==> src/rtl/dram_pkg.sv <==
// Shared types for the DRAM line requester: command encoding, the request word
// presented to the controller FIFO, and the requester FSM states.
package dram_pkg;

    localparam int LINE_ADDR_W = 27;
    localparam int LINE_DATA_W = 128;

    localparam logic CMD_WRITE = 1'b0;
    localparam logic CMD_READ  = 1'b1;

    typedef struct packed {
        logic [LINE_ADDR_W-1:0] addr;
        logic [LINE_DATA_W-1:0] data;
        logic                   cmd;
    } dram_req_t;

    typedef enum logic [1:0] {
        IDLE,
        WB_REQ,
        RD_REQ,
        RD_WAIT
    } req_state_t;

endpackage

==> src/rtl/dram_rsp_timer.sv <==
// Read-response watchdog: saturating up-counter, cleared when a read is issued,
// flags expiry once it has counted TIMEOUT_CYCLES-1 waiting cycles.
module dram_rsp_timer #(
    parameter int TIMEOUT_CYCLES = 4096
) (
    input  logic sys_clk,
    input  logic sys_rst_i,
    input  logic clear,
    input  logic enable,
    output logic expired
);

    localparam int TW = (TIMEOUT_CYCLES > 1) ? $clog2(TIMEOUT_CYCLES) : 1;
    localparam logic [TW-1:0] LAST = TW'(TIMEOUT_CYCLES - 1);

    logic [TW-1:0] count_q;

    always_ff @(posedge sys_clk or negedge sys_rst_i) begin
        if (!sys_rst_i) begin
            count_q <= '0;
        end else if (clear) begin
            count_q <= '0;
        end else if (enable && (count_q != LAST)) begin
            count_q <= count_q + TW'(1);
        end
    end

    assign expired = (count_q == LAST);

endmodule

==> src/rtl/dram_line_requester.sv <==
// Initiator side of the DRAM request/response FIFO channel: services one cache miss
// at a time, writing back a dirty victim before reading the missing line.
//
//   state   | meaning
//   IDLE    | ready for a miss; captures addresses and victim data
//   WB_REQ  | write-back of the victim line offered to the controller
//   RD_REQ  | read of the missing line offered to the controller
//   RD_WAIT | read issued; waiting for data or the response timeout
module dram_line_requester
    import dram_pkg::*;
#(
    parameter int ADDR_W         = LINE_ADDR_W,
    parameter int DATA_W         = LINE_DATA_W,
    parameter int ALIGN_BITS     = 3,
    parameter int TIMEOUT_CYCLES = 4096
) (
    input  logic              sys_clk,
    input  logic              sys_rst_i,
    input  logic              miss_valid,
    output logic              miss_ready,
    input  logic [ADDR_W-1:0] miss_addr,
    input  logic              miss_dirty,
    input  logic [ADDR_W-1:0] wb_addr,
    input  logic [DATA_W-1:0] wb_data,
    output logic              fill_valid,
    output logic [ADDR_W-1:0] fill_addr,
    output logic [DATA_W-1:0] fill_data,
    output logic              fill_err,
    output logic              fifo_req_en,
    input  logic              fifo_req_rdy,
    output logic [ADDR_W-1:0] fifo_req_addr,
    output logic [DATA_W-1:0] fifo_req_data,
    output logic              fifo_req_cmd,
    input  logic              fifo_rsp_en,
    input  logic [DATA_W-1:0] fifo_rsp_data,
    output logic              stray_rsp
);

    localparam logic [ADDR_W-1:0] ALIGN_MASK = ~ADDR_W'((1 << ALIGN_BITS) - 1);

    req_state_t        state_q, state_d;
    dram_req_t         req_q, req_d;
    logic              req_en_q, req_en_d;
    logic [ADDR_W-1:0] miss_addr_q, miss_addr_d;
    logic              fill_valid_q, fill_valid_d;
    logic              fill_err_q, fill_err_d;
    logic [ADDR_W-1:0] fill_addr_q, fill_addr_d;
    logic [DATA_W-1:0] fill_data_q, fill_data_d;
    logic              stray_q, stray_d;
    logic              timer_clear, timer_en, timer_expired;

    dram_rsp_timer #(
        .TIMEOUT_CYCLES(TIMEOUT_CYCLES)
    ) u_rsp_timer (
        .sys_clk  (sys_clk),
        .sys_rst_i(sys_rst_i),
        .clear    (timer_clear),
        .enable   (timer_en),
        .expired  (timer_expired)
    );

    always_ff @(posedge sys_clk or negedge sys_rst_i) begin
        if (!sys_rst_i) begin
            state_q      <= IDLE;
            req_q        <= '0;
            req_en_q     <= 1'b0;
            miss_addr_q  <= '0;
            fill_valid_q <= 1'b0;
            fill_err_q   <= 1'b0;
            fill_addr_q  <= '0;
            fill_data_q  <= '0;
            stray_q      <= 1'b0;
        end else begin
            state_q      <= state_d;
            req_q        <= req_d;
            req_en_q     <= req_en_d;
            miss_addr_q  <= miss_addr_d;
            fill_valid_q <= fill_valid_d;
            fill_err_q   <= fill_err_d;
            fill_addr_q  <= fill_addr_d;
            fill_data_q  <= fill_data_d;
            stray_q      <= stray_d;
        end
    end

    always_comb begin
        state_d      = state_q;
        req_d        = req_q;
        req_en_d     = req_en_q;
        miss_addr_d  = miss_addr_q;
        fill_valid_d = 1'b0;
        fill_err_d   = 1'b0;
        fill_addr_d  = fill_addr_q;
        fill_data_d  = fill_data_q;
        timer_clear  = 1'b0;
        timer_en     = 1'b0;
        // Any response we are not waiting for is dropped, but remembered.
        stray_d      = stray_q | (fifo_rsp_en && (state_q != RD_WAIT));

        case (state_q)
            IDLE: begin
                if (miss_valid) begin
                    miss_addr_d = miss_addr & ALIGN_MASK;
                    req_en_d    = 1'b1;
                    if (miss_dirty) begin
                        req_d   = '{addr: wb_addr & ALIGN_MASK, data: wb_data, cmd: CMD_WRITE};
                        state_d = WB_REQ;
                    end else begin
                        req_d   = '{addr: miss_addr & ALIGN_MASK, data: wb_data, cmd: CMD_READ};
                        state_d = RD_REQ;
                    end
                end
            end
            WB_REQ: begin
                if (fifo_req_rdy) begin
                    req_d.addr = miss_addr_q;
                    req_d.cmd  = CMD_READ;
                    state_d    = RD_REQ;
                end
            end
            RD_REQ: begin
                if (fifo_req_rdy) begin
                    req_en_d    = 1'b0;
                    timer_clear = 1'b1;
                    state_d     = RD_WAIT;
                end
            end
            RD_WAIT: begin
                timer_en = 1'b1;
                if (fifo_rsp_en) begin
                    fill_valid_d = 1'b1;
                    fill_addr_d  = miss_addr_q;
                    fill_data_d  = fifo_rsp_data;
                    state_d      = IDLE;
                end else if (timer_expired) begin
                    fill_valid_d = 1'b1;
                    fill_err_d   = 1'b1;
                    fill_addr_d  = miss_addr_q;
                    fill_data_d  = '0;
                    state_d      = IDLE;
                end
            end
            default: state_d = IDLE;
        endcase
    end

    assign miss_ready    = (state_q == IDLE);
    assign fifo_req_en   = req_en_q;
    assign fifo_req_addr = req_q.addr;
    assign fifo_req_data = req_q.data;
    assign fifo_req_cmd  = req_q.cmd;
    assign fill_valid    = fill_valid_q;
    assign fill_err      = fill_err_q;
    assign fill_addr     = fill_addr_q;
    assign fill_data     = fill_data_q;
    assign stray_rsp     = stray_q;

endmodule

==> config.mk <==
export PLATFORM = ihp-sg13g2
export DESIGN_NAME = dram_line_requester
export DESIGN_NICKNAME = d
export VERILOG_FILES = /design/src/rtl/dram_pkg.sv /design/src/rtl/dram_rsp_timer.sv /design/src/rtl/dram_line_requester.sv
export SDC_FILE = /design/constraint.sdc
export NUM_CORES = 1
export LEC_CHECK = 0
export ABC_AREA = 0
export BUFFER_PORTS_ARGS = -buffer_cell sg13g2_buf_2
export CORE_ASPECT_RATIO = 1.75
export CORE_MARGIN = 18
export CORE_UTILIZATION = 54
export CTS_CLUSTER_DIAMETER = 50
export DETAILED_ROUTE_END_ITERATION = 16
export GPL_ROUTABILITY_DRIVEN = 0
export MAX_ROUTING_LAYER = Metal4
export PLACE_DENSITY = 0.88
export RECOVER_POWER = 25
export SYNTH_ARGS = -nofsm -noshare
export SYNTH_HDL_FRONTEND = slang
export SYNTH_HIERARCHICAL = 1
export SYNTH_SLANG_ARGS = --single-unit
==> constraint.sdc <==
create_clock -name sys_clk -period 2.25 [get_ports sys_clk]
set_input_delay 0.45 -clock sys_clk [delete_from_list [all_inputs] [get_ports sys_clk]]
set_output_delay 0.45 -clock sys_clk [all_outputs]
set_load 0.05 [all_outputs]
; ---- Word level (Yosys, flattened, before mapping)
; Index checks and enable logic that the tools add are counted.
[op_classes]
muxes = 30
reduce_logical = 12
multipliers = 0
n_lt_le_gt_ge = 0
addsub = 1
bitwise = 1
shift = 0
n_eq_ne = 10
div_mod_pow = 0
[ops]
columns = operator, n
row1 = $mux 156, 2
row2 = $mux 128, 2
row3 = $mux 27, 3
row4 = $pmux 27 s2, 1
row5 = $mux 12, 2
row6 = $add 12x1->12 const B, 1
row7 = $eq 12x12->1 const B, 1
row8 = $mux 2, 6
row9 = $ne 12x12->1 const B, 1
row10 = $mux 1, 11
row11 = $ne 2x2->1 const B, 4
row12 = $pmux 2 s4, 1
row13 = $reduce_bool 2->1, 4
row14 = $reduce_and 3->1, 2
row15 = $eq 2x2->1 const B, 2
row16 = $pmux 1 s2, 2
row17 = $reduce_and 2->1, 2
row18 = $reduce_and 4->1, 1
row19 = $ne 3x3->1 const B, 1
row20 = $eq 2x1->1 const B, 1
row21 = $logic_and 1x1->1, 2
row22 = $logic_not 2->1, 1
row23 = $or 1x1->1, 1
[totals]
romBits = 0
ff_bits = 353
mem_bits_rw = 0
latchBits = 0
elab_cells = 66
n_memories = 0
out_inout_bits = 316

; ---- Logic depth before layout (Yosys ltp)
; Gate-level depths: netlist (run 1).
[depth]
word_depth = 5
depth_mapped = 8
mapped_depth_nobuf = 6

; ---- Cells and area by module
; The synthesis (run 1) kept the hierarchy.
[modules_own_cells]
columns = mod, seq_area_each_um2, instances, cells_per_inst, area_per_inst_um2
row1 = dram_line_requester, 16411.2, 1, 1148, 25574.8
row2 = dram_rsp_timer, 587.9, 1, 68, 1137.6

; ---- Least setup slack after synthesis (run 1)
; No wires, ideal clock.
[synth_path]
path_type = reg-to-reg
from = register u_rsp_timer.count_q[8]
to = register fill_addr_q[26], in the netlist fill_addr[26]
arrival_ps = 1326
path_slack_ps = 801
path_stages_with_launch = 8
setup_ps = 123
required_ps = 2127
synth_period_minus_slack_ps = 1449
path_cell_list = dfrbpq_1 -> nand4_1 -> nor4_2 -> inv_1 -> a21oi_1 -> buf_4 -> buf_8 -> mux2_1
[synth_via]
elab_chain_cells = 3
[synth_lines]
columns = element, line_no
row1 = from (decl), dram_rsp_timer.sv:16  ; logic [TW-1:0] count_q;
row2 = from (signal assigned), dram_rsp_timer.sv:24  ; count_q <= count_q + TW'(1);
row3 = $eq 12x12->1, dram_rsp_timer.sv:28  ; assign expired = (count_q == LAST);
row4 = via timer_expired, dram_line_requester.sv:50  ; logic timer_clear, timer_en, timer_expired;
row5 = $reduce_bool 2->1 (no line), -
row6 = $reduce_and 2->1 (no line), -
row7 = to (signal assigned), dram_line_requester.sv:80  ; fill_addr_q <= fill_addr_d;
row8 = to (decl), dram_line_requester.sv:47  ; logic [ADDR_W-1:0] fill_addr_q, fill_addr_d;
; The timed path passes the listed nets, and every way through them passes these cells.
; A chain may end at the register's enable or synchronous reset.

; ---- Worst setup path after layout (run 1)
[layout_path]
from = register u_rsp_timer.count_q[8]
to = register fill_data_q[60], in the netlist fill_data[60]
[layout_via]
elab_chain_cells = 3
[layout_lines]
columns = element, line_no
row1 = $eq 12x12->1, dram_rsp_timer.sv:28
row2 = via timer_expired, dram_line_requester.sv:50
row3 = $reduce_bool 2->1 (no line), -
row4 = $reduce_and 2->1 (no line), -
row5 = to (signal assigned), dram_line_requester.sv:81  ; fill_data_q <= fill_data_d;
row6 = to (decl), dram_line_requester.sv:48  ; logic [DATA_W-1:0] fill_data_q, fill_data_d;
; The timed path passes the listed nets, and every way through them passes these cells.

==> flow_metrics.tcl, run 1 <==
set metrics [dict create \
    root_buffer "buf_16" \
    status "finished, final reports clean" \
    hold_viol_final 0 \
    synth.most_common_cell "dfrbpq_1" \
    drcViolationCount 0 \
    synthMuxAreaShare_pct 13.7 \
    dpl.cell_count 1944 \
    antenna_found_initial 0 \
    synth-xor-area-share_pct 0 \
    synth_simple_gate_area_share_pct 6.84 \
    path_max_fanout 8 \
    finalNetCount 2316 \
    synth-seq-area-share_pct 63.6 \
    r2r-end "fill_data[60]$_DFFE_PN0P_" \
    peakVddDrop_mv 11.1 \
    cts_max_path_buffers 3 \
    grt_use_total_pct 20.7 \
    synth_comb_area_leader "multiplexers" \
    worst_slew_margin_rel_pct 81.1 \
    synth_common_cells "dfrbpq_1 (347), mux2_1 (201), inv_1 (163)" \
    p_total_mw 29.7 \
    cp-end-kind "register" \
    pwr-share-clk_pct 19.0 \
    cp_data_arrival_time_ps 2160 \
    setup_tns_ps 0 \
    dieArea_sq_mm 0.0674 \
    synth_top_area_share_pct 63.6 \
    synth_cell_types 32 \
    finalClockSkew_ps 7.17 \
    via_per_inst 6.42 \
    vias 12900 \
    crit_path_start_kind "register" \
    hold_buffers 0 \
    cts_setup_buffers 0 \
    cts_buffers 54 \
    yosysWarnings 4 \
    clock_sinks 347 \
    fin_util_pct 71.7 \
    finalCriticalPeriod_ps 2020 \
    power.density_mw_per_mm2 850 \
    grt_pass1_wl_mm 111 \
    synth_area_sq_mm 0.0267 \
    r2r-start "u_rsp_timer/count_q[8]$_DFFE_PN0P_" \
    crit_type "reg -> reg" \
    tightest_slew_ps 473 \
    dpl.hpwl_mm 59.5 \
    reg2regPathDepth 8 \
    fillers 1814 \
    drtAntennaViolNets 0 \
    synth-compound-area-share_pct 7.16 \
    grt_max_degree 9 \
    synthCells 1216 \
    slowest_delay_ps 280 \
    ctsResizeCount 0 \
    syn2layout_area_growth_pct 30.9 \
    path_clk_slew_ps 20 \
    core_area_sq_mm 0.0488 \
    synth-seq-cells 347 \
    synth_area_leader_cell "dfrbpq_1" \
    crit_slowest_cell "a21oi_1" \
    instances_no_fill 2006 \
    netlist_top_cells_area "dfrbpq_1 (64%), mux2_1 (14%), o21ai_1 (4.7%), nand2_1 (3.6%), inv_1 (3.3%)" \
    cp.depth 8 \
    ff2ff_setup_slack_ps 230 \
    swShare_pct 34.8 \
    clk_latency_ps 280 \
    path_cells "nand4_1 > nor4_2 > inv_1 > a21oi_1 > buf_4 > buf_1 > buf_1 > o21ai_1" \
    synth_area_per_cell_sq_um 22.0 \
    fp-row-count 77 \
    antenna_cells 0 \
    fp.dieH_um 330 \
    critPathCapture "fill_data[60]$_DFFE_PN0P_" \
    p_comb_share_pct 35.4 \
    synth_ff_type "dfrbpq_1" \
    htreeDepth 3 \
    path_buf_inv 4 \
    leakage_nw 1210 \
    grt_overflow_total 0 \
    fmax_mhz 494 \
    path_common_cell "buf_1" \
    cp-startpoint "u_rsp_timer/count_q[8]$_DFFE_PN0P_" \
    layout-drive-gt1-share_pct 34.4 \
    grt_setup_unrepaired "no" \
    worstPathRequired_ps 2390 \
    firstDrtPassIters 5 \
    hp-class "reg -> reg" \
    finalWirelength_mm 78.3 \
    cap_violations 0 \
    grt_pass1_vias 12700 \
    boundaryPins 632 \
    final-setup-viol-count 0 \
    p_seq_share_pct 45.6 \
    die_width_um 204 \
    routedWlPerCell_um 39.0 \
    fanout_violations 0 \
    placement.io_buffers 619 \
    drtIter0Drc 1178 \
    critPathTopFamily "buffers and inverters" \
    switching_power_mw 10.4 \
    num_tap_cells 0 \
    intPower_mw 19.4 \
    finalCritPeriodShare_pct 90.0 \
    slew_viol_final 0 \
    initial_utilization_pct 54.8 \
    cts_tree "done" \
]
[kinds of logic (layout without fill, tap and decap cells)]
| kind of cell | count (synthesis) | count (layout) |
|---|---|---|
| simple gates | 220 | 220 |
| other cells | 1 | 6 |
| buf+inv | 242 | 1027 |
| compound gates | 205 | 205 |
| mux | 201 | 201 |
| flops | 347 | 347 |
[sequential cells by signal, indices dropped and copies added (netlist names)]
register             count
fifo_req_data          128
fill_data              128
fifo_req_addr           24
fill_addr               24
miss_addr_q             24
u_rsp_timer/count_q     12
state_q                  2
fifo_req_cmd             1
fifo_req_en              1
fill_err                 1
fill_valid               1
stray_rsp                1
[area by class of cell]
type	count	area (sq um)	area share [%]
clock buffers	59	2650	7.59
clock inverters	3	18.1	0.0519
inverters	163	887	2.54
multi-input cells	626	7380	21.1
flip-flops and latches	347	17000	48.6
tie cells	6	43.5	0.125
repair buffers	802	6990	20.0
[power by group through the flow]
| stage | clock [mW] | combinational, mW | sequential (mW) |
|---|---|---|---|
| after floorplan | 0 | 2.98 | 17.5 |
| after global placement | 0 | 10.1 | 13.4 |
| after detailed placement | 0 | 10.3 | 13.5 |
| after CTS | 5.63 | 10.5 | 13.5 |
| after global routing | 5.83 | 11.0 | 13.7 |
| final | 5.64 | 10.5 | 13.6 |
[routing by layer]
layer / routed length (um) / vias up / part of all wire [%] / GRT usage, %
Metal4: 5630 / 0 / 7.2 / 1.58
Metal3: 35300 / 741 / 45 / 22.9
Metal1: - / 5886 / - / -
Metal2: 37300 / 6247 / 48 / 37.0
Metal5: 0 / - / 0 / -
[worst min path at each step]
| stage | to | from | depth (start not counted) |
|---|---|---|---|
| finish | stray_rsp$_DFF_PN0_ | stray_rsp$_DFF_PN0_ | 1 |
| global route | fill_data[50]$_DFFE_PN0P_ | fifo_rsp_data[50] | 3 |
| global placement | fifo_req_addr[23]$_DFFE_PN0P_ | fifo_req_addr[23]$_DFFE_PN0P_ | 2 |
| detailed placement | stray_rsp$_DFF_PN0_ | stray_rsp$_DFF_PN0_ | 1 |
| CTS | stray_rsp$_DFF_PN0_ | stray_rsp$_DFF_PN0_ | 1 |
| floorplan | u_rsp_timer/count_q[11]$_DFFE_PN0P_ | u_rsp_timer/count_q[11]$_DFFE_PN0P_ | 2 |
[cells in the final DEF (no fill, tap or decap), drive strengths merged]
| master | instances |
|---|---|
| buf | 861 |
| dfrbpq | 347 |
| mux2 | 201 |
| inv | 166 |
| o21ai | 139 |
| nand2 | 135 |
| a21oi | 39 |
| nand3 | 28 |
| and2 | 26 |
| a22oi | 25 |
| nor3 | 8 |
| tielo | 6 |
| nand4 | 5 |
| or3 | 4 |
| nor2b | 3 |
| and4 | 3 |
| nor2 | 3 |
| and3 | 2 |
| a21o | 1 |
| nand2b | 1 |
| a221oi | 1 |
| nor4 | 1 |
| nand3b | 1 |
[worst register-to-register path, stage by stage, from the launching register on]
cell and delay, ps:
dfrbpq_1 220, nand4_1 260, nor4_2 240, inv_1 80, a21oi_1 280, buf_4 230, buf_1 220, buf_1 230
o21ai_1 130
[metrics by stage]
step	setup WS (ps)	area [sq um]	hold WS (ps)
after floorplan	801	26700	282
after global placement	353	32300	275
after detailed placement	268	32300	284
after CTS	236	35000	292
after global routing	32.2	35000	292
final	225	35000	295
Note: power is estimated with default switching activity, not from simulation.
==> run 2: changes to the inputs <==
Settings changed: CORE_UTILIZATION 54 to 50, PLACE_DENSITY 0.88 to 0.82.
Clock period 2.25 ns to 2 ns, I/O delays scaled along.
==> run 2 against run 1 <==
  * First-iteration DRC count down 31%
  * Worst hold slack got worse by 11 ps
  * Final area barely moved
  * Setup slack got worse by 96 ps
  * Sequential share of layout area about the same
  * Utilization fell by 5.3 points
  * Fmax increased by 8.2%
  * Combinational power is 11% higher
  * Largest power group unchanged
  * Critical endpoint is now fill_data[5]$_DFFE_PN0P_
  * Highest routed layer unchanged
  * Via count is 9.0% lower
==> flow_metrics.tcl, run 2 (synthesis results as in run 1) <==
set metrics [dict create \
    status "finished, final reports clean" \
    antenna_found_initial 0 \
    critPathTopFamily "buffers and inverters" \
    boundaryPins 632 \
    drtAntennaViolNets 0 \
    fanout_violations 0 \
    fp-row-count 80 \
    path_max_fanout 7 \
    grt_setup_unrepaired "no" \
    setup_tns_ps 0 \
    p_total_mw 33.1 \
    htreeDepth 3 \
    finalCritPeriodShare_pct 93.6 \
    drtIter0Drc 808 \
    grt_pass1_vias 12300 \
    final_common_cell "buf_2" \
    path_cells "nand4_1 > nor4_2 > inv_1 > a21oi_1 > buf_2 > buf_1 > buf_1 > buf_1 > o21ai_1" \
    path_clk_slew_ps 20 \
    cts_tree "done" \
    finalWirelength_mm 71.1 \
    cp-end-kind "register" \
    cp-startpoint "u_rsp_timer/count_q[0]$_DFFE_PN0P_" \
    final-setup-viol-count 0 \
    fp.dieH_um 342 \
    peakVddDrop_mv 13.3 \
    crit_type "reg -> reg" \
    r2r-start "u_rsp_timer/count_q[0]$_DFFE_PN0P_" \
    grt_use_total_pct 17.6 \
    hold_viol_final 0 \
    die_width_um 211 \
    place_area_sq_mm 0.0324 \
    leakage_nw 1420 \
    grt_max_degree 9 \
    layout_common_cells "buf_2 (632), dfrbpq_1 (347), mux2_1 (201)" \
    clk_latency_ps 270 \
    drcViolationCount 0 \
    fmax_mhz 534 \
    slew_viol_final 0 \
    clock_sinks 347 \
    dieArea_sq_mm 0.0720 \
    finalNetCount 2313 \
    grt_pass1_wl_mm 101 \
    syn2layout_area_growth_pct 31.0 \
    cp_data_arrival_time_ps 2010 \
    cap_violations 0 \
    root_buffer "buf_16" \
    antenna_cells 0 \
    worstPathRequired_ps 2140 \
    cts_buffers 54 \
    num_tap_cells 0 \
    core_area_sq_mm 0.0527 \
    place_ws_ps 159 \
    placement.io_buffers 619 \
    finalCriticalPeriod_ps 1870 \
    via_per_inst 5.85 \
    cts_max_path_buffers 3 \
    path_common_cell "buf_1" \
    firstDrtPassIters 4 \
    tightest_slew_ps 462 \
    instances_no_fill 2003 \
    initial_utilization_pct 50.7 \
    min_from "fifo_req_addr[23]$_DFFE_PN0P_" \
    layout-drive-gt1-share_pct 35.2 \
    slowest_delay_ps 240 \
    cts_setup_buffers 0 \
    fin_area_sq_mm 0.0350 \
    crit_path_start_kind "register" \
    path_buf_inv 5 \
    finalClockSkew_ps 6.50 \
    worst_slew_margin_rel_pct 81.6 \
    vias 11700 \
    crit_slowest_cell "dfrbpq_1" \
    grt_overflow_total 0 \
    hp-class "reg -> reg" \
    fillers 2264 \
    dpl.hpwl_mm 57.9 \
    setup_ws_ps 129 \
    dpl.cell_count 1941 \
    routedWlPerCell_um 35.5 \
    power.density_mw_per_mm2 946 \
]
[run 2: changes by cell type in the layout (fill, tap and decap cells not counted), sizes merged]
cell / delta
buf: -3
[run 2: per-stage QoR]
| step | hold slack [ps] | utilization [%] |
|---|---|---|
| floorplan | 282 | - |
| global placement | 277 | 61.5 |
| detailed placement | 277 | 61.5 |
| CTS | 246 | 66.6 |
| global route | 243 | 66.4 |
| finish | 283 | 66.4 |
[run 2: worst reg2reg max path, delay by kind of cell, from the launching register on]
kind	cells	stage delay, ps
buffers and inverters	5	790
flip-flops	1	240
AO/OA/AOI/OAI	2	240
AND/OR/NAND/NOR	2	450
[run 2: routing by layer]
layer   global-route usage, %  wire length [um]  up-vias
Metal1                      -                 -     5874
Metal2                   29.6             33700     5521
Metal3                   21.6             34900      315
Metal4                  0.626              2500        0
Metal5                      -                 0        -
[run 2: final timing paths]
path | cells past startpoint | to | slack [ps]
min reg2reg | 2 | fifo_req_addr[23]$_DFFE_PN0P_ | 280
min | 2 | fifo_req_addr[23]$_DFFE_PN0P_ | 280
max | 9 | fill_data[5]$_DFFE_PN0P_ | 130
min in group asynchronous | 2 | fifo_req_data[84]$_DFFE_PN0P_ | 710
max in group asynchronous | 5 | fill_data[42]$_DFFE_PN0P_ | 440
max reg2reg | 9 | fill_data[5]$_DFFE_PN0P_ | 130
[run 2: power breakdown]
group | switching, mW | internal [mW] | total (mW)
clock | 2.06 | 4.25 | 6.32
combinational | 7.99 | 3.67 | 11.7
sequential | 1.23 | 13.9 | 15.1
[run 2: timing repair]
item / 4_1_cts / 5_1_grt
resized for setup: 0 / 2
hold buffers: 0 / 0
endpoints found under the setup margin: 0 / 8
[run 2: layout make-up]
cell class	count	area, sq um	area share [%]
Sequential cell	347	17000	48.6
Multi-Input combinational cell	626	7390	21.1
Timing Repair Buffer	799	7010	20.0
Clock buffer	59	2650	7.58
Inverter	163	887	2.53
Tie cell	6	43.5	0.124
Clock inverter	3	18.1	0.0518
==> run 3: changes to the inputs <==
Settings changed: BUFFER_PORTS_ARGS -buffer_cell sg13g2_buf_2 to -buffer_cell sg13g2_buf_4, CORE_ASPECT_RATIO 1.75 to 1.2.
==> run 3 against run 2 <==
  * Via count about the same
  * Wire length up 2.1%
  * Fmax up 15%
  * Flip-flop and latch count unchanged
  * Utilization up 6.4 points
  * Global-route usage up 0.34 points
  * Clock power down 3.8%
  * Sequential power about the same
  * Critical path type unchanged
  * Largest power group unchanged
==> flow_metrics.tcl, run 3 (synthesis results as in run 1) <==
set metrics [dict create \
    status "finished, final reports clean" \
    initial_utilization_pct 50.8 \
    crit_type "reg -> reg" \
    r2r-end "fifo_req_data[15]$_DFFE_PN0P_" \
    path_common_cell "buf_1" \
    ctsResizeCount 0 \
    syn2layout_area_growth_pct 43.4 \
    htreeDepth 3 \
    drcViolationCount 0 \
    layout-drive-gt1-share_pct 35.0 \
    intPower_mw 22.9 \
    cts_tree "done" \
    drtAntennaViolNets 0 \
    dieArea_sq_mm 0.0714 \
    fanout_violations 0 \
    antenna_found_initial 0 \
    antenna_cells 0 \
    fp-row-count 66 \
    final-seq-area_sq_mm 0.0170 \
    drtIter0Drc 786 \
    pwr-share-clk_pct 17.7 \
    placement.io_buffers 619 \
    boundaryPins 632 \
    fp.dieH_um 289 \
    via_per_inst 5.80 \
    cap_violations 0 \
    dpl.hpwl_mm 59.2 \
    cp_data_arrival_time_ps 1820 \
    finalClockSkew_ps 5.61 \
    finalWirelength_mm 72.6 \
    cp-end-kind "register" \
    swShare_pct 33.2 \
    finalNetCount 2321 \
    crit_path_start_kind "register" \
    firstDrtPassIters 6 \
    clock_sinks 347 \
    cp-startpoint "state_q[1]$_DFFE_PN0P_" \
    finalCriticalPeriod_ps 1620 \
    path_clk_slew_ps 30 \
    switching_power_mw 11.4 \
    grt_use_total_pct 18.0 \
    final-setup-viol-count 0 \
    p_seq_share_pct 44.4 \
    fillers 2048 \
    hp-class "in -> reg" \
    tightest_slew_ps 453 \
    setup_tns_ps 0 \
    cts_max_path_buffers 3 \
    hold_viol_final 0 \
    ff2ff_setup_slack_ps 380 \
    critPathCapture "fifo_req_data[15]$_DFFE_PN0P_" \
    grt_pass1_wl_mm 104 \
    final_common_cell "buf_4" \
    reg2regPathDepth 8 \
    clk_latency_ps 320 \
    multi_input_area_sq_mm 0.00738 \
    slew_viol_final 0 \
    leakage_nw 1290 \
    cts_setup_buffers 0 \
    layout_common_cells "buf_4 (620), dfrbpq_1 (347), mux2_1 (201)" \
    finalCritPeriodShare_pct 81.0 \
    r2r-start "state_q[1]$_DFFE_PN0P_" \
    slowest_delay_ps 250 \
    routedWlPerCell_um 36.0 \
    worstPathRequired_ps 2200 \
    path_max_fanout 8 \
    instances_no_fill 2017 \
    path_cells "buf_1 > nor2_2 > and2_2 > buf_8 > buf_8 > buf_1 > buf_1 > mux2_1" \
    grt_overflow_total 0 \
    worst_hold_slack_ps 238 \
    worst_slew_margin_rel_pct 81.9 \
    die_width_um 247 \
    crit_slowest_cell "buf_1" \
    grt_pass1_vias 12400 \
    num_tap_cells 0 \
    cts_buffers 57 \
    grt_max_degree 9 \
    routed-wl-metal4_mm 1.53 \
    grt_setup_unrepaired "no" \
    wl_metal2_mm 35.9 \
    hold_buffers 0 \
    p_comb_share_pct 37.9 \
    fmax_mhz 617 \
    power.density_mw_per_mm2 897 \
    dpl.cell_count 1946 \
    vias 11700 \
    wl_metal3_mm 35.1 \
    peakVddDrop_mv 26.2 \
    root_buffer "buf_8" \
    core_area_sq_mm 0.0526 \
]
## run 3: cell types whose count changed in the layout (fill, tap and decap cells not counted)
cell,change
inv_2,+3
buf_16,-8
buf_2,-622
buf_4,+615
nand2_1,+1
buf_1,+11
nand2_2,-1
inv_4,+3
buf_8,+10
inv_1,+2
## run 3: power groups by stage
stage / sequential, mW / clock [mW] / combinational, mW
floorplan: 19.6 / 0 / 3.35
global placement: 15.2 / 0 / 12.8
detailed placement: 15.2 / 0 / 13.0
CTS: 15.2 / 6.09 / 13.1
global route: 15.5 / 6.37 / 13.6
finish: 15.2 / 6.08 / 13.0
## run 3: cell type report
type | count | share of cell area, %
inverters | 163 | 2.32
clock inverters | 11 | 0.218
tie cells | 6 | 0.114
flip-flops and latches | 347 | 44.4
repair buffers | 804 | 27.2
multi-input cells | 626 | 19.3
clock buffers | 60 | 6.54
## run 3: worst min path at each step
stage | from | endpoint | slack (ps) | cells past startpoint
2_1_floorplan | u_rsp_timer/count_q[11]$_DFFE_PN0P_ | u_rsp_timer/count_q[11]$_DFFE_PN0P_ | 280 | 2
3_3_place_gp | stray_rsp$_DFF_PN0_ | stray_rsp$_DFF_PN0_ | 280 | 1
3_5_place_dp | stray_rsp$_DFF_PN0_ | stray_rsp$_DFF_PN0_ | 280 | 1
4_1_cts | fifo_rsp_data[21] | fill_data[21]$_DFFE_PN0P_ | 200 | 3
5_1_grt | fifo_rsp_data[20] | fill_data[20]$_DFFE_PN0P_ | 210 | 3
6_report | fifo_rsp_en | fill_err$_DFF_PN0_ | 240 | 2
## run 3: worst max-delay path, delay by kind of cell, from the launching register on
kind | cells | cell delay (ps)
buf+inv | 5 | 740
mux | 1 | 210
flops | 1 | 240
simple gates | 2 | 300
## run 3: metal layers
metal,vias to the layer above,GRT usage (%),part of all wire [%]
Metal5,-,-,0
Metal4,0,0.592,2.1
Metal3,226,22.0,48
Metal2,5596,30.2,50
Metal1,5883,-,-
## run 3: metrics by stage
stage               cell area, sq um  util (%)  setup slack, ps  power (mW)
floorplan                      26700         -              551        23.0
global placement               35800      68.0              424        28.0
detailed placement             35800      68.0              347        28.2
CTS                            38400      73.0              343        34.4
global route                   38300      72.9              248        35.5
finish                         38300      72.9              379        34.3
